### src/rtl/current_adc_reader.sv
// Current-sense ADC reader: timer-driven simultaneous SPI conversion on
// DATA_COUNT channels, results presented as one packed word {x0, x1, ...}.
// Latency: result appears SCLK_DIV*(2*ADC_BITS+2) clk cycles after cs_n falls.
// Backpressure: a result arriving while out_valid & ~out_ready is dropped and
// flagged on the sticky overrun bit; the held word stays stable.
//
// Ports:
//   clk, reset          clock, asynchronous active-high reset
//   adc_sclk, adc_cs_n  shared SPI clock (CPOL=0) and chip select
//   adc_miso            one serial data line per channel, bit i = channel i
//   out_data/valid/ready  valid/ready sample stream, x0 in the MSBs, signed
//   overrun, clear_overrun  sticky drop flag and its synchronous clear
//   adc_offset          per-channel signed offset (only with CURRENT_ADC_OFFSET_EN)
//
// Build option: define CURRENT_ADC_OFFSET_EN to add the adc_offset port and a
// saturating per-channel offset subtraction; latency is identical either way.
// DATA_WIDTH must equal ADC_BITS; SAMPLE_DIV >= SCLK_DIV*(2*ADC_BITS+2)+2.

module current_adc_reader #(
    parameter int DATA_WIDTH = 16,
    parameter int DATA_COUNT = 2,
    parameter int ADC_BITS   = 16,
    parameter int SAMPLE_DIV = 2000,
    parameter int SCLK_DIV   = 4
) (
    input  logic                             clk,
    input  logic                             reset,
    output logic                             adc_sclk,
    output logic                             adc_cs_n,
    input  logic [DATA_COUNT-1:0]            adc_miso,
    output logic [DATA_COUNT*DATA_WIDTH-1:0] out_data,
    output logic                             out_valid,
    input  logic                             out_ready,
    output logic                             overrun,
    input  logic                             clear_overrun
`ifdef CURRENT_ADC_OFFSET_EN
    ,
    input  logic [DATA_COUNT*DATA_WIDTH-1:0] adc_offset
`endif
);

    localparam int TIMER_W = (SAMPLE_DIV > 1) ? $clog2(SAMPLE_DIV) : 1;
    localparam int CNT_W   = $clog2(SCLK_DIV + 1);
    localparam int BIT_W   = (ADC_BITS > 1) ? $clog2(ADC_BITS) : 1;

    typedef enum logic [1:0] {
        IDLE  = 2'd0,
        SETUP = 2'd1,
        SHIFT = 2'd2,
        HOLD  = 2'd3
    } state_t;

    // ------------------------------------------------------------------
    // Sample-period timer: free running, independent of the FSM
    // ------------------------------------------------------------------
    logic [TIMER_W-1:0] timer;
    logic               tick;

    assign tick = (timer == TIMER_W'(SAMPLE_DIV - 1));

    always_ff @(posedge clk or posedge reset) begin
        if (reset) begin
            timer <= '0;
        end else if (tick) begin
            timer <= '0;
        end else begin
            timer <= timer + 1'b1;
        end
    end

    // ------------------------------------------------------------------
    // Conversion FSM
    // ------------------------------------------------------------------
    state_t           state, state_nxt;
    logic [CNT_W-1:0] cnt, cnt_nxt;       // cycles within the current half-period
    logic [BIT_W-1:0] bit_cnt, bit_nxt;   // sclk period index within SHIFT
    logic             sclk_nxt;
    logic             cs_n_nxt;
    logic             sample_en;          // clk edge that raises sclk
    logic             done;               // clk edge that raises cs_n
    logic             half_done;

    assign half_done = (cnt == CNT_W'(SCLK_DIV - 1));

    always_ff @(posedge clk or posedge reset) begin
        if (reset) begin
            state    <= IDLE;
            cnt      <= '0;
            bit_cnt  <= '0;
            adc_sclk <= 1'b0;
            adc_cs_n <= 1'b1;
        end else begin
            state    <= state_nxt;
            cnt      <= cnt_nxt;
            bit_cnt  <= bit_nxt;
            adc_sclk <= sclk_nxt;
            adc_cs_n <= cs_n_nxt;
        end
    end

    always_comb begin
        state_nxt = state;
        cnt_nxt   = cnt;
        bit_nxt   = bit_cnt;
        sclk_nxt  = adc_sclk;
        cs_n_nxt  = adc_cs_n;
        sample_en = 1'b0;
        done      = 1'b0;

        case (state)
            IDLE: begin
                // A tick seen in any other state is simply not looked at.
                if (tick) begin
                    state_nxt = SETUP;
                    cs_n_nxt  = 1'b0;
                    cnt_nxt   = '0;
                end
            end

            SETUP: begin
                if (half_done) begin
                    state_nxt = SHIFT;
                    cnt_nxt   = '0;
                    bit_nxt   = '0;
                end else begin
                    cnt_nxt = cnt + 1'b1;
                end
            end

            SHIFT: begin
                // sclk itself tells which half of the period we are in.
                if (half_done) begin
                    cnt_nxt = '0;
                    if (!adc_sclk) begin
                        sclk_nxt  = 1'b1;
                        sample_en = 1'b1;
                    end else begin
                        sclk_nxt = 1'b0;
                        if (bit_cnt == BIT_W'(ADC_BITS - 1)) begin
                            state_nxt = HOLD;
                        end else begin
                            bit_nxt = bit_cnt + 1'b1;
                        end
                    end
                end else begin
                    cnt_nxt = cnt + 1'b1;
                end
            end

            HOLD: begin
                if (half_done) begin
                    state_nxt = IDLE;
                    cs_n_nxt  = 1'b1;
                    cnt_nxt   = '0;
                    done      = 1'b1;
                end else begin
                    cnt_nxt = cnt + 1'b1;
                end
            end

            default: begin
                state_nxt = IDLE;
                sclk_nxt  = 1'b0;
                cs_n_nxt  = 1'b1;
            end
        endcase
    end

    // ------------------------------------------------------------------
    // Per-channel shift registers and code conversion
    // ------------------------------------------------------------------
    logic [ADC_BITS-1:0]              shreg [DATA_COUNT];
    logic [DATA_COUNT*DATA_WIDTH-1:0] result;

    always_ff @(posedge clk or posedge reset) begin
        if (reset) begin
            for (int i = 0; i < DATA_COUNT; i++) begin
                shreg[i] <= '0;
            end
        end else if (sample_en) begin
            for (int i = 0; i < DATA_COUNT; i++) begin
                shreg[i] <= {shreg[i][ADC_BITS-2:0], adc_miso[i]};
            end
        end
    end

    for (genvar g = 0; g < DATA_COUNT; g++) begin : g_ch
        // Offset binary to two's complement: flip the MSB.
        logic signed [DATA_WIDTH-1:0] conv;
        assign conv = {~shreg[g][ADC_BITS-1], shreg[g][ADC_BITS-2:0]};

`ifdef CURRENT_ADC_OFFSET_EN
        localparam logic [DATA_WIDTH-1:0] SAT_MAX = {1'b0, {(DATA_WIDTH-1){1'b1}}};
        localparam logic [DATA_WIDTH-1:0] SAT_MIN = {1'b1, {(DATA_WIDTH-1){1'b0}}};

        logic [DATA_WIDTH-1:0] off;
        logic [DATA_WIDTH:0]   diff;
        logic [DATA_WIDTH-1:0] y;

        assign off  = adc_offset[(DATA_COUNT-1-g)*DATA_WIDTH +: DATA_WIDTH];
        // One extra bit holds every difference of two DATA_WIDTH values exactly;
        // the top two bits disagree only when the result leaves the output range.
        assign diff = {conv[DATA_WIDTH-1], conv} - {off[DATA_WIDTH-1], off};

        always_comb begin
            y = diff[DATA_WIDTH-1:0];
            if (diff[DATA_WIDTH] != diff[DATA_WIDTH-1]) begin
                y = diff[DATA_WIDTH] ? SAT_MIN : SAT_MAX;
            end
        end

        assign result[(DATA_COUNT-1-g)*DATA_WIDTH +: DATA_WIDTH] = y;
`else
        assign result[(DATA_COUNT-1-g)*DATA_WIDTH +: DATA_WIDTH] = conv;
`endif
    end

    // ------------------------------------------------------------------
    // Output register and overrun flag
    // ------------------------------------------------------------------
    logic load;
    logic drop;

    // An accept on the result cycle frees the register for the new set.
    assign load = done & (~out_valid | out_ready);
    assign drop = done & out_valid & ~out_ready;

    always_ff @(posedge clk or posedge reset) begin
        if (reset) begin
            out_data  <= '0;
            out_valid <= 1'b0;
        end else if (load) begin
            out_data  <= result;
            out_valid <= 1'b1;
        end else if (out_valid && out_ready) begin
            out_valid <= 1'b0;
        end
    end

    // A drop on the same cycle as clear_overrun keeps the flag set.
    always_ff @(posedge clk or posedge reset) begin
        if (reset) begin
            overrun <= 1'b0;
        end else if (drop) begin
            overrun <= 1'b1;
        end else if (clear_overrun) begin
            overrun <= 1'b0;
        end
    end

endmodule

### config.mk
export PLATFORM = asap7
export DESIGN_NAME = current_adc_reader
export DESIGN_NICKNAME = d
export VERILOG_FILES = /design/src/rtl/current_adc_reader.sv
export SDC_FILE = /design/constraint.sdc
export NUM_CORES = 1
export LEC_CHECK = 0
export ABC_AREA = 1
export CAP_MARGIN = 20
export CELL_PAD_IN_SITES_DETAIL_PLACEMENT = 0
export CELL_PAD_IN_SITES_GLOBAL_PLACEMENT = 2
export CORE_MARGIN = 1.5
export CORE_UTILIZATION = 48
export CORNER = WC
export CTS_BUF_LIST = BUFx4_ASAP7_75t_R BUFx8_ASAP7_75t_R
export CTS_CLUSTER_SIZE = 24
export DETAILED_ROUTE_END_ITERATION = 16
export DONT_BUFFER_PORTS = 1
export PLACE_DENSITY = 0.95
export REMOVE_ABC_BUFFERS = 1
export SLEW_MARGIN = 15
export SYNTH_ARGS = -nofsm -noshare
export SYNTH_HDL_FRONTEND = slang
export SYNTH_SLANG_ARGS = --single-unit
### constraint.sdc
# times in ps, capacitances in fF
create_clock -name clk -period 990 [get_ports clk]
set_input_delay 148.5 -clock clk [delete_from_list [all_inputs] [get_ports clk]]
set_output_delay 148.5 -clock clk [all_outputs]
set_load 5 [all_outputs]
==> flow_summary.toml, run 1 <==
[outcome]
run_status = "complete, no violations"

[clock_network]
cts_buffers = 9
cts_sinks = 88
cts_tree = "done"
ctsLongestPathBuffers = 2
htreeDepth = 3
clkTransAtPathRegs_ps = 40
clk_latency_ps = 95
post-cts-setup-buffers = 0
clockRootBuffer = "BUFx4"
post_cts_resized = 0
holdBufCountCts = 0

[power_and_ir_drop]
finalPower_mw = 0.111
p_per_area_nw_per_um2 = 1640
power_leakage_nw = 610
vdd_drop_max_uv = 1250

[timing]
relSlewSlack_pct = 31.2
setup_tns_ps = 0
clock-skew-final_ps = 6.68
finalHoldViolations = 0
rsz0062_at_grt = "no"
max_freq_mhz = 1660
final_max_slew_viol_count = 0
worst_pin_slew_ps = 220
setup_viol = 0
period_minus_slack_ps = 603
period_share_pct = 60.9
hold_ws_ps = 32.4

[synth]
synth.lib_cells_used.distinct = 26
synth_area_leader_cell = "DFFASRHQNx1"
synth_area_sq_um = 61.0
synth.most_common_cell = "DFFASRHQNx1"
ys_seq_elements = 88
ys_warn_count = 1
synth_top_area_share_pct = 54.7
synth_top_cells_by_count = "DFFASRHQNx1 (88), INVx1 (84), NOR2x1 (47), NAND2x1 (44)"
syn_inst = 403
synth-main-ff-cell = "DFFASRHQNx1"
synth_async_sr_flop_share_pct = 100
synthTopCellsByArea = "DFFASRHQNx1 (55%), OAI21x1 (7.5%), NOR2x1 (6.7%), NAND2x1 (6.3%), INVx1 (6.0%)"
seq_area_frac_synth_pct = 54.7
syn_area_per_cell_sq_um = 0.151

[die]
die_w_um = 14.3
core_sq_um = 124
die-area_sq_um = 204
rows = 41
boundaryPins = 42
start_util_pct = 49.0
die_y_um = 14.3

[setup_path]
reg2regPathDepth = 7
regToRegEndpoint = "out_data[15]$_DFFE_PP0P_"
cp_max_fo = 38
crit_path_start_kind = "flop"
worstPathArrival_ps = 664
critPathCaptureType = "flop"
reg2reg_from = "cnt[0]$_DFFE_PP0P_"
path_class = "reg -> reg"
worst_ep_required_time_ps = 1051
reg2reg_setup_slack_ps = 387

[grt]
grt_max_degree = 53
gr-usage-all-layers_pct = 5.31
grt_overflow = 0
grt_pass1_vias = 3124
grt_pass1_wl_um = 1450

[detailed_routing]
wl_m4_um = 64
vias = 3377
wl_per_cell_um = 1.45
drtPass1Iterations = 3
wl_m2_um = 348
drtIter0Drc = 46
routed_wl_um = 841
topRoutingLayerUsed = "M5"
ant_nets = 0
post-route-drc-count = 0
routed-wl-m3_um = 399
routed_via_density = 5.83

[finish]
diodes = 0
ff_latch_area_sq_um = 33.4
nFillCells = 677
nets = 498
fin_cells = 579
final_layout_size_suffix_gt1_share_pct = 9.26
multi_input_area_sq_um = 21.9
area_delta_synth_final_pct = 11.0
stdcell_area_sq_um = 67.6

[placement]
portBuffers = 0
dp_hpwl_um = 594
post-place-cells = 561
place_area_sq_um = 65.5
finalWeightedCongestion = 0.515

[flow_run]
maxCapViolCount = 0

[min_path]
min_path_cells = 1
min-delay-start = "clear_overrun"
holdPathEnd = "overrun$_DFFE_PP0P_"
hold_path_class = "in -> reg"
## kinds of logic after synthesis
| group | count (synthesis) | share of synthesized area (%) |
|---|---|---|
| other | 1 | 0.0718 |
| buffers and inverters | 98 | 9.30 |
| flip-flops | 88 | 54.7 |
| AND/OR/NAND/NOR | 118 | 18.7 |
| AO/OA/AOI/OAI | 94 | 16.1 |
| XOR/XNOR | 4 | 1.05 |
## sequential cells by signal, summed over array words and instances (netlist names)
| name | flops |
|---|---|
| out_valid | 1 |
| state | 2 |
| g_ch.conv | 30 |
| bit_cnt | 4 |
| overrun | 1 |
| out_data | 32 |
| cnt | 3 |
| shreg | 2 |
| adc_cs_n | 1 |
| timer | 11 |
| adc_sclk | 1 |
## layer usage
metal  GRT usage (%)  vias up
M7                 0        -
M3              9.83      135
M6                 0        0
M4              2.02       33
M1                 -     1315
M5              2.38        0
M2              12.1     1894
## power by group
part / leakage [nW] / switching, mW / total [mW] / internal (mW)
registers: 184 / 0.00123 / 0.0554 / 0.0539
clock network: 26.1 / 0.0286 / 0.0465 / 0.0179
logic: 399 / 0.00721 / 0.00893 / 0.00132
total: 610 / 0.0370 / 0.111 / 0.0731
## critical path, cell delays in order, from the launching register on
cell	delay [ps]
DFFASRHQNx1	125
NOR2x2	31
NAND2x2	29
OR3x2	73
NOR2x2	101
BUFx5	129
NAND2x1	35
OAI21x1	17
## stage by stage
step / worst slack (ps) / utilization (%)
floorplan: 305 / -
global placement: 410 / 52.7
detailed placement: 399 / 52.7
CTS: 394 / 54.1
global route: 367 / 54.4
finish: 387 / 54.4
## area by class of cell
cell class                      count  share of cell area, %
Clock buffer                       10                   1.62
Clock inverter                      6                   1.06
Inverter                           84                   5.50
Multi-Input combinational cell    216                   32.4
Sequential cell                    88                   49.3
Tap cell                           82                   3.54
Tie cell                           88                   5.69
Timing Repair Buffer                5                  0.927
## worst max path at each step
stage | endpoint | cells after the start | start | slack [ps]
floorplan | adc_cs_n$_DFFE_PP1P_ | 1 | reset | 305
finish | out_data[15]$_DFFE_PP0P_ | 7 | cnt[0]$_DFFE_PP0P_ | 387
CTS | out_data[11]$_DFFE_PP0P_ | 7 | cnt[0]$_DFFE_PP0P_ | 394
detailed placement | out_data[11]$_DFFE_PP0P_ | 7 | cnt[0]$_DFFE_PP0P_ | 399
global placement | out_data[9]$_DFFE_PP0P_ | 7 | cnt[0]$_DFFE_PP0P_ | 410
global route | out_data[30]$_DFFE_PP0P_ | 7 | cnt[0]$_DFFE_PP0P_ | 367
## layout by cell type, fill, tap and decap left out, types with 2 or more instances in the layout
master | Yosys | routed
AND2x2 | 5 | 5
AND3x1 | 3 | 3
AO21x1 | 39 | 39
AOI21x1 | 8 | 8
BUFx4 | 0 | 9
DFFASRHQNx1 | 88 | 88
INVx1 | 84 | 83
INVx4 | 0 | 4
NAND2x1 | 44 | 44
NAND2x2 | 6 | 6
NAND3x1 | 5 | 5
NOR2x1 | 47 | 47
NOR2x2 | 2 | 2
NOR3x1 | 3 | 3
OA21x2 | 6 | 6
OAI21x1 | 39 | 39
TIEHIx1 | 1 | 88
XOR2x2 | 3 | 3
Note: power is estimated with default switching activity, not from simulation.
==> run 2, diff against run 1 <==
Settings changed: ABC_AREA 1 to 0, CORE_UTILIZATION 48 to 46, PLACE_DENSITY 0.95 to 0.91.
Clock period 990 ps to 605 ps, I/O delays scaled along.
==> run 2 against run 1 <==
Global-route usage rose by 0.43 points. Hold slack got worse by 21 ps. Critical path depth shrank 3. Die area down 0.57%. Wire length grew 8.1%. Synthesized area down 4.9%. Power up 56%. Final area decreased by 1.9%. Worst setup slack worse by 270 ps. Register-to-register slack worse by 270 ps. Maximum frequency grew 24%. Sequential share of layout area rose by 0.96 points.
==> flow_summary.toml, run 2 <==
[detailed_routing]
routed_via_density = 6.18
ant_nets = 0
wl_per_cell_um = 1.69
drtPass1Iterations = 3
vias = 3324
post-route-drc-count = 0
routed_wl_um = 909
drtIter0Drc = 66

[finish]
area_delta_synth_final_pct = 14.4
final_layout_size_suffix_gt1_share_pct = 27.2
largest_register = "out_data"
nFillCells = 660
nets = 457
layout_common_cells = "DFFASRHQNx1 (88), TIEHIx1 (88), AND2x2 (64)"
diodes = 0
largest_register_ffs = 32
utilization_pct = 53.6

[setup_path]
reg2reg_from = "state[0]$_DFFE_PP0P_"
critPathCaptureType = "flop"
crit_path_start_kind = "flop"
worstPathArrival_ps = 545
worst_ep_required_time_ps = 665
cp-startpoint = "state[0]$_DFFE_PP0P_"
reg2regPathDepth = 4
cp_max_fo = 27
reg2reg_setup_slack_ps = 120
path_class = "reg -> reg"
cp-endpoint = "g_ch[1].conv[8]$_DFFE_PP0P_"
regToRegEndpoint = "g_ch[1].conv[8]$_DFFE_PP0P_"

[clock_network]
cts_sinks = 88
ctsLongestPathBuffers = 2
clkTransAtPathRegs_ps = 41
htreeDepth = 3
post-cts-setup-buffers = 0
cts_tree = "done"
clk_latency_ps = 95
cts_buffers = 9
clockRootBuffer = "BUFx4"

[timing]
finalHoldViolations = 0
clock-skew-final_ps = 7.04
hold_ws_ps = 11.7
rsz0062_at_grt = "no"
max_freq_mhz = 2060
fin_ws_ps = 120
setup_tns_ps = 0
period_minus_slack_ps = 485
setup_viol = 0
period_share_pct = 80.1
relSlewSlack_pct = 45.7
final_max_slew_viol_count = 0
worst_pin_slew_ps = 174

[synth]
synthTopCellsByArea = "DFFASRHQNx1 (58%), AOI21x1 (12%), AND2x2 (9.7%), INVx1 (3.6%), BUFx2 (1.8%)"
synth_area_leader_cell = "DFFASRHQNx1"
ys_warn_count = 1
syn_inst = 357
ys_seq_elements = 88
synth_top_cells_by_count = "DFFASRHQNx1 (88), AND2x2 (64), AOI21x1 (60), INVx1 (48), BUFx2 (14)"
synth.lib_cells_used.distinct = 31
syn_area_per_cell_sq_um = 0.162
seq_area_frac_synth_pct = 57.5
synth-main-ff-cell = "DFFASRHQNx1"
synth_area_sq_um = 58.0
synth_async_sr_flop_share_pct = 100
synth_top_area_share_pct = 57.5
synth.most_common_cell = "DFFASRHQNx1"

[power_and_ir_drop]
p_per_area_nw_per_um2 = 2600
comb_power_share_pct = 4.5
clockPowerShare_pct = 44.2
p_int_mw = 0.116
power_leakage_nw = 743
vdd_drop_max_uv = 1540
power_frac_seq_pct = 51.3
switching_share_pct = 32.3
p_sw_mw = 0.0556

[placement]
place_ws_ps = 125
portBuffers = 0
dp_hpwl_um = 635
finalWeightedCongestion = 0.533

[die]
core_sq_um = 124
start_util_pct = 46.9
die-area_sq_um = 202
boundaryPins = 42
die_y_um = 14.2
die_w_um = 14.2
rows = 41

[grt]
gr-usage-all-layers_pct = 5.75
grt_pass1_wl_um = 1500
grt_pass1_vias = 3210
grt_max_degree = 76
grt_overflow = 0

[flow_run]
maxCapViolCount = 0

[min_path]
min-delay-start = "out_ready"
hold_path_class = "in -> reg"

[outcome]
run_status = "complete, no violations"
[run 2: repair_timing]
action | in CTS | in global routing
gates resized for setup | 0 | 0
endpoints found under the hold margin | 3 | 10
hold buffers | 3 | 2
[run 2: power by group through the flow]
stage               sequential, mW  clock, mW  combinational (mW)
global route                0.0882     0.0821             0.00850
floorplan                   0.0917          0             0.00551
finish                      0.0883     0.0762             0.00783
CTS                         0.0884     0.0776             0.00641
detailed placement          0.0914          0             0.00614
global placement            0.0914          0             0.00613
[run 2: final cells by class]
class | count | area, sq um | area share [%]
Tap cell | 82 | 2.39 | 3.60
Clock buffer | 9 | 0.919 | 1.38
Tie cell | 88 | 3.85 | 5.80
Inverter | 48 | 2.14 | 3.23
Multi-Input combinational cell | 202 | 21.0 | 31.6
Clock inverter | 7 | 1.06 | 1.60
Timing Repair Buffer | 14 | 1.63 | 2.46
Sequential cell | 88 | 33.4 | 50.3
[run 2: logic make-up after synthesis]
family	count (synthesis)	synth area share (%)
and+or+nand+nor	110	17.3
DFF	88	57.5
AOI/OAI and AO/OA	85	16.9
buffers and inverters	66	6.23
xor gates and xnor gates	7	1.94
other	1	0.0754
[run 2: stage by stage]
| stage | std cells | total power, mW | area (sq um) |
|---|---|---|---|
| 2_1_floorplan | 426 | 0.0972 | 60.3 |
| 3_3_place_gp | 515 | 0.0975 | 63.4 |
| 3_5_place_dp | 515 | 0.0975 | 63.4 |
| 4_1_cts | 534 | 0.172 | 65.6 |
| 5_1_grt | 538 | 0.179 | 66.3 |
| 6_report | 538 | 0.172 | 66.3 |
[run 2: how the worst min path moves through the flow]
| stage | end | slack, ps | cells past startpoint |
|---|---|---|---|
| final | out_valid$_DFFE_PP0P_ | 12 | 2 |
| after global routing | out_valid$_DFFE_PP0P_ | 8 | 2 |
| after CTS | out_valid$_DFFE_PP0P_ | 10 | 2 |
| after detailed placement | bit_cnt[3]$_DFFE_PP0P_ | 83 | 1 |
| after global placement | bit_cnt[3]$_DFFE_PP0P_ | 82 | 1 |
| after floorplan | bit_cnt[3]$_DFFE_PP0P_ | 78 | 1 |
[run 2: critical path, stage by stage, from the launching register on]
cell         delay [ps]
DFFASRHQNx1         138
INVx1                54
OR5x1               124
BUFx3                96
AOI21x1              33
[run 2: per-layer routing]
layer	GRT usage (%)	up-vias	wire length, um
M1	-	1252	-
M2	12.8	1920	365
M3	11.7	126	466
M4	1.99	26	55
M5	1.69	0	21
M6	0	0	0
M7	0	-	0
==> run 3, diff against run 2 <==
Settings changed: ABC_AREA 0 to 1, CORE_UTILIZATION 46 to 45, PLACE_DENSITY 0.91 to 0.9.
Clock period 605 ps to 500 ps, I/O delays scaled along.
==> run 3 against run 2 <==
Hold slack worse by 2.3 ps. Register-to-register slack got worse by 62 ps. Sequential power rose by 25%. Critical path depth rose by 3. Clock power grew 23%. Sequential cell count is the same. Power rose by 28%. Combinational power is 120% higher. Clock skew decreased by 0.45 ps.
==> flow_summary.toml, run 3 (synthesis gave the netlist of run 1 again) <==
[outcome]
run_status = "complete, no violations"

[grt]
grt_pass1_vias = 3266
busiest_layer = "M2"
grt_max_degree = 66
grt_overflow = 0
grt_util_m2_pct = 12.2
gr-usage-all-layers_pct = 5.23
m3_usage_pct = 9.70
grt_pass1_wl_um = 1470
grt_util_m4_pct = 1.52

[timing]
rsz0062_at_grt = "no"
clock-skew-final_ps = 6.59
period_share_pct = 88.4
worst_pin_slew_ps = 229
max_freq_mhz = 2260
final_max_slew_viol_count = 0
period_minus_slack_ps = 442
relSlewSlack_pct = 28.4
finalHoldViolations = 0
setup_viol = 0

[finish]
area_delta_synth_final_pct = 11.5
stdcell_area_sq_um = 68.0
final_layout_size_suffix_gt1_share_pct = 10.3
diodes = 0
layout_common_cells = "DFFASRHQNx1 (88), TIEHIx1 (88), INVx1 (83)"
largest_register_ffs = 32
nets = 504
largest_register = "out_data"
utilization_pct = 51.6
nFillCells = 728
fin_cells = 587

[power_and_ir_drop]
finalPower_mw = 0.220
vdd_drop_max_uv = 1200
power_leakage_nw = 625
p_per_area_nw_per_um2 = 3240

[clock_network]
post_cts_resized = 0
cts_tree = "done"
ctsLongestPathBuffers = 2
htreeDepth = 3
cts_buffers = 9
post-cts-setup-buffers = 0
clkTransAtPathRegs_ps = 37
clk_latency_ps = 93
holdBufCountCts = 4
clockRootBuffer = "BUFx4"
cts_sinks = 88

[setup_path]
critPathCaptureType = "flop"
worstPathArrival_ps = 502
cp_max_fo = 38
path_class = "reg -> reg"
reg2reg_setup_slack_ps = 58
worst_ep_required_time_ps = 560
crit_path_start_kind = "flop"

[detailed_routing]
routed_via_density = 5.65
routed_wl_um = 837
drtPass1Iterations = 3
ant_nets = 0
vias = 3319
post-route-drc-count = 0
drtIter0Drc = 52
wl_per_cell_um = 1.43

[placement]
post-place-cells = 566
dp_hpwl_um = 604
finalWeightedCongestion = 0.515
portBuffers = 0
place_area_sq_um = 65.9

[die]
die-area_sq_um = 214
core_sq_um = 132
rows = 42
start_util_pct = 46.3
die_y_um = 14.6
die_w_um = 14.6
boundaryPins = 42

[flow_run]
maxCapViolCount = 0

[min_path]
hold_path_class = "in -> reg"
[run 3: changes by cell type in the layout (fill, tap and decap cells not counted), sizes merged, moves of 6 or more]
cell,change
INV,+34
OR4,-6
OAI21,+36
NAND2,+42
AOI21,-52
AND2,-59
AO21,+33
NOR2,+42
OA211,-6
[run 3: layer usage]
metal	vias up	routed length [um]
M7	-	0
M2	1848	362
M4	33	45
M3	111	392
M6	0	0
M1	1327	-
M5	0	37
[run 3: where the power goes]
part | switching [mW] | internal (mW)
sequential | 0.00237 | 0.107
clock | 0.0507 | 0.0428
combinational | 0.0143 | 0.00249
total | 0.0674 | 0.152
[run 3: cell type report]
cell class	instances	area (sq um)	area share, %
Tie cell	88	3.85	5.66
Clock inverter	3	0.190	0.279
Timing Repair Buffer	11	1.04	1.52
Clock buffer	13	1.47	2.17
Inverter	84	3.72	5.47
Multi-Input combinational cell	216	21.9	32.2
Sequential cell	88	33.4	49.1
Tap cell	84	2.45	3.60
[run 3: path summary, 6_finish.rpt]
check,cells past startpoint,to,startpoint
worst max-delay path,7,out_data[28]$_DFFE_PP0P_,cnt[0]$_DFFE_PP0P_
worst min-delay path,2,g_ch[1].conv[0]$_DFFE_PP0P_,adc_miso[1]
worst max register to register,7,out_data[28]$_DFFE_PP0P_,cnt[0]$_DFFE_PP0P_
worst min register to register,1,out_data[14]$_DFFE_PP0P_,out_data[14]$_DFFE_PP0P_
max in group asynchronous,3,out_data[3]$_DFFE_PP0P_,reset
min in group asynchronous,2,out_data[9]$_DFFE_PP0P_,reset
[run 3: through the flow]
stage	setup WS [ps]	hold slack [ps]	TNS [ps]
CTS	62.6	0.585	0
detailed placement	69.3	65.6	0
finish	58.2	9.34	0
global placement	71.9	65.9	0
global route	44.3	0.275	0
floorplan	-112	64.6	-2209
[run 3: critical path, cell delays in order (launching register included)]
cell and delay [ps]:
DFFASRHQNx1 123, NOR2x2 31, NAND2x2 27, OR3x2 72, NOR2x2 24, BUFx6f 62, NAND2x1 34, OAI21x1 17
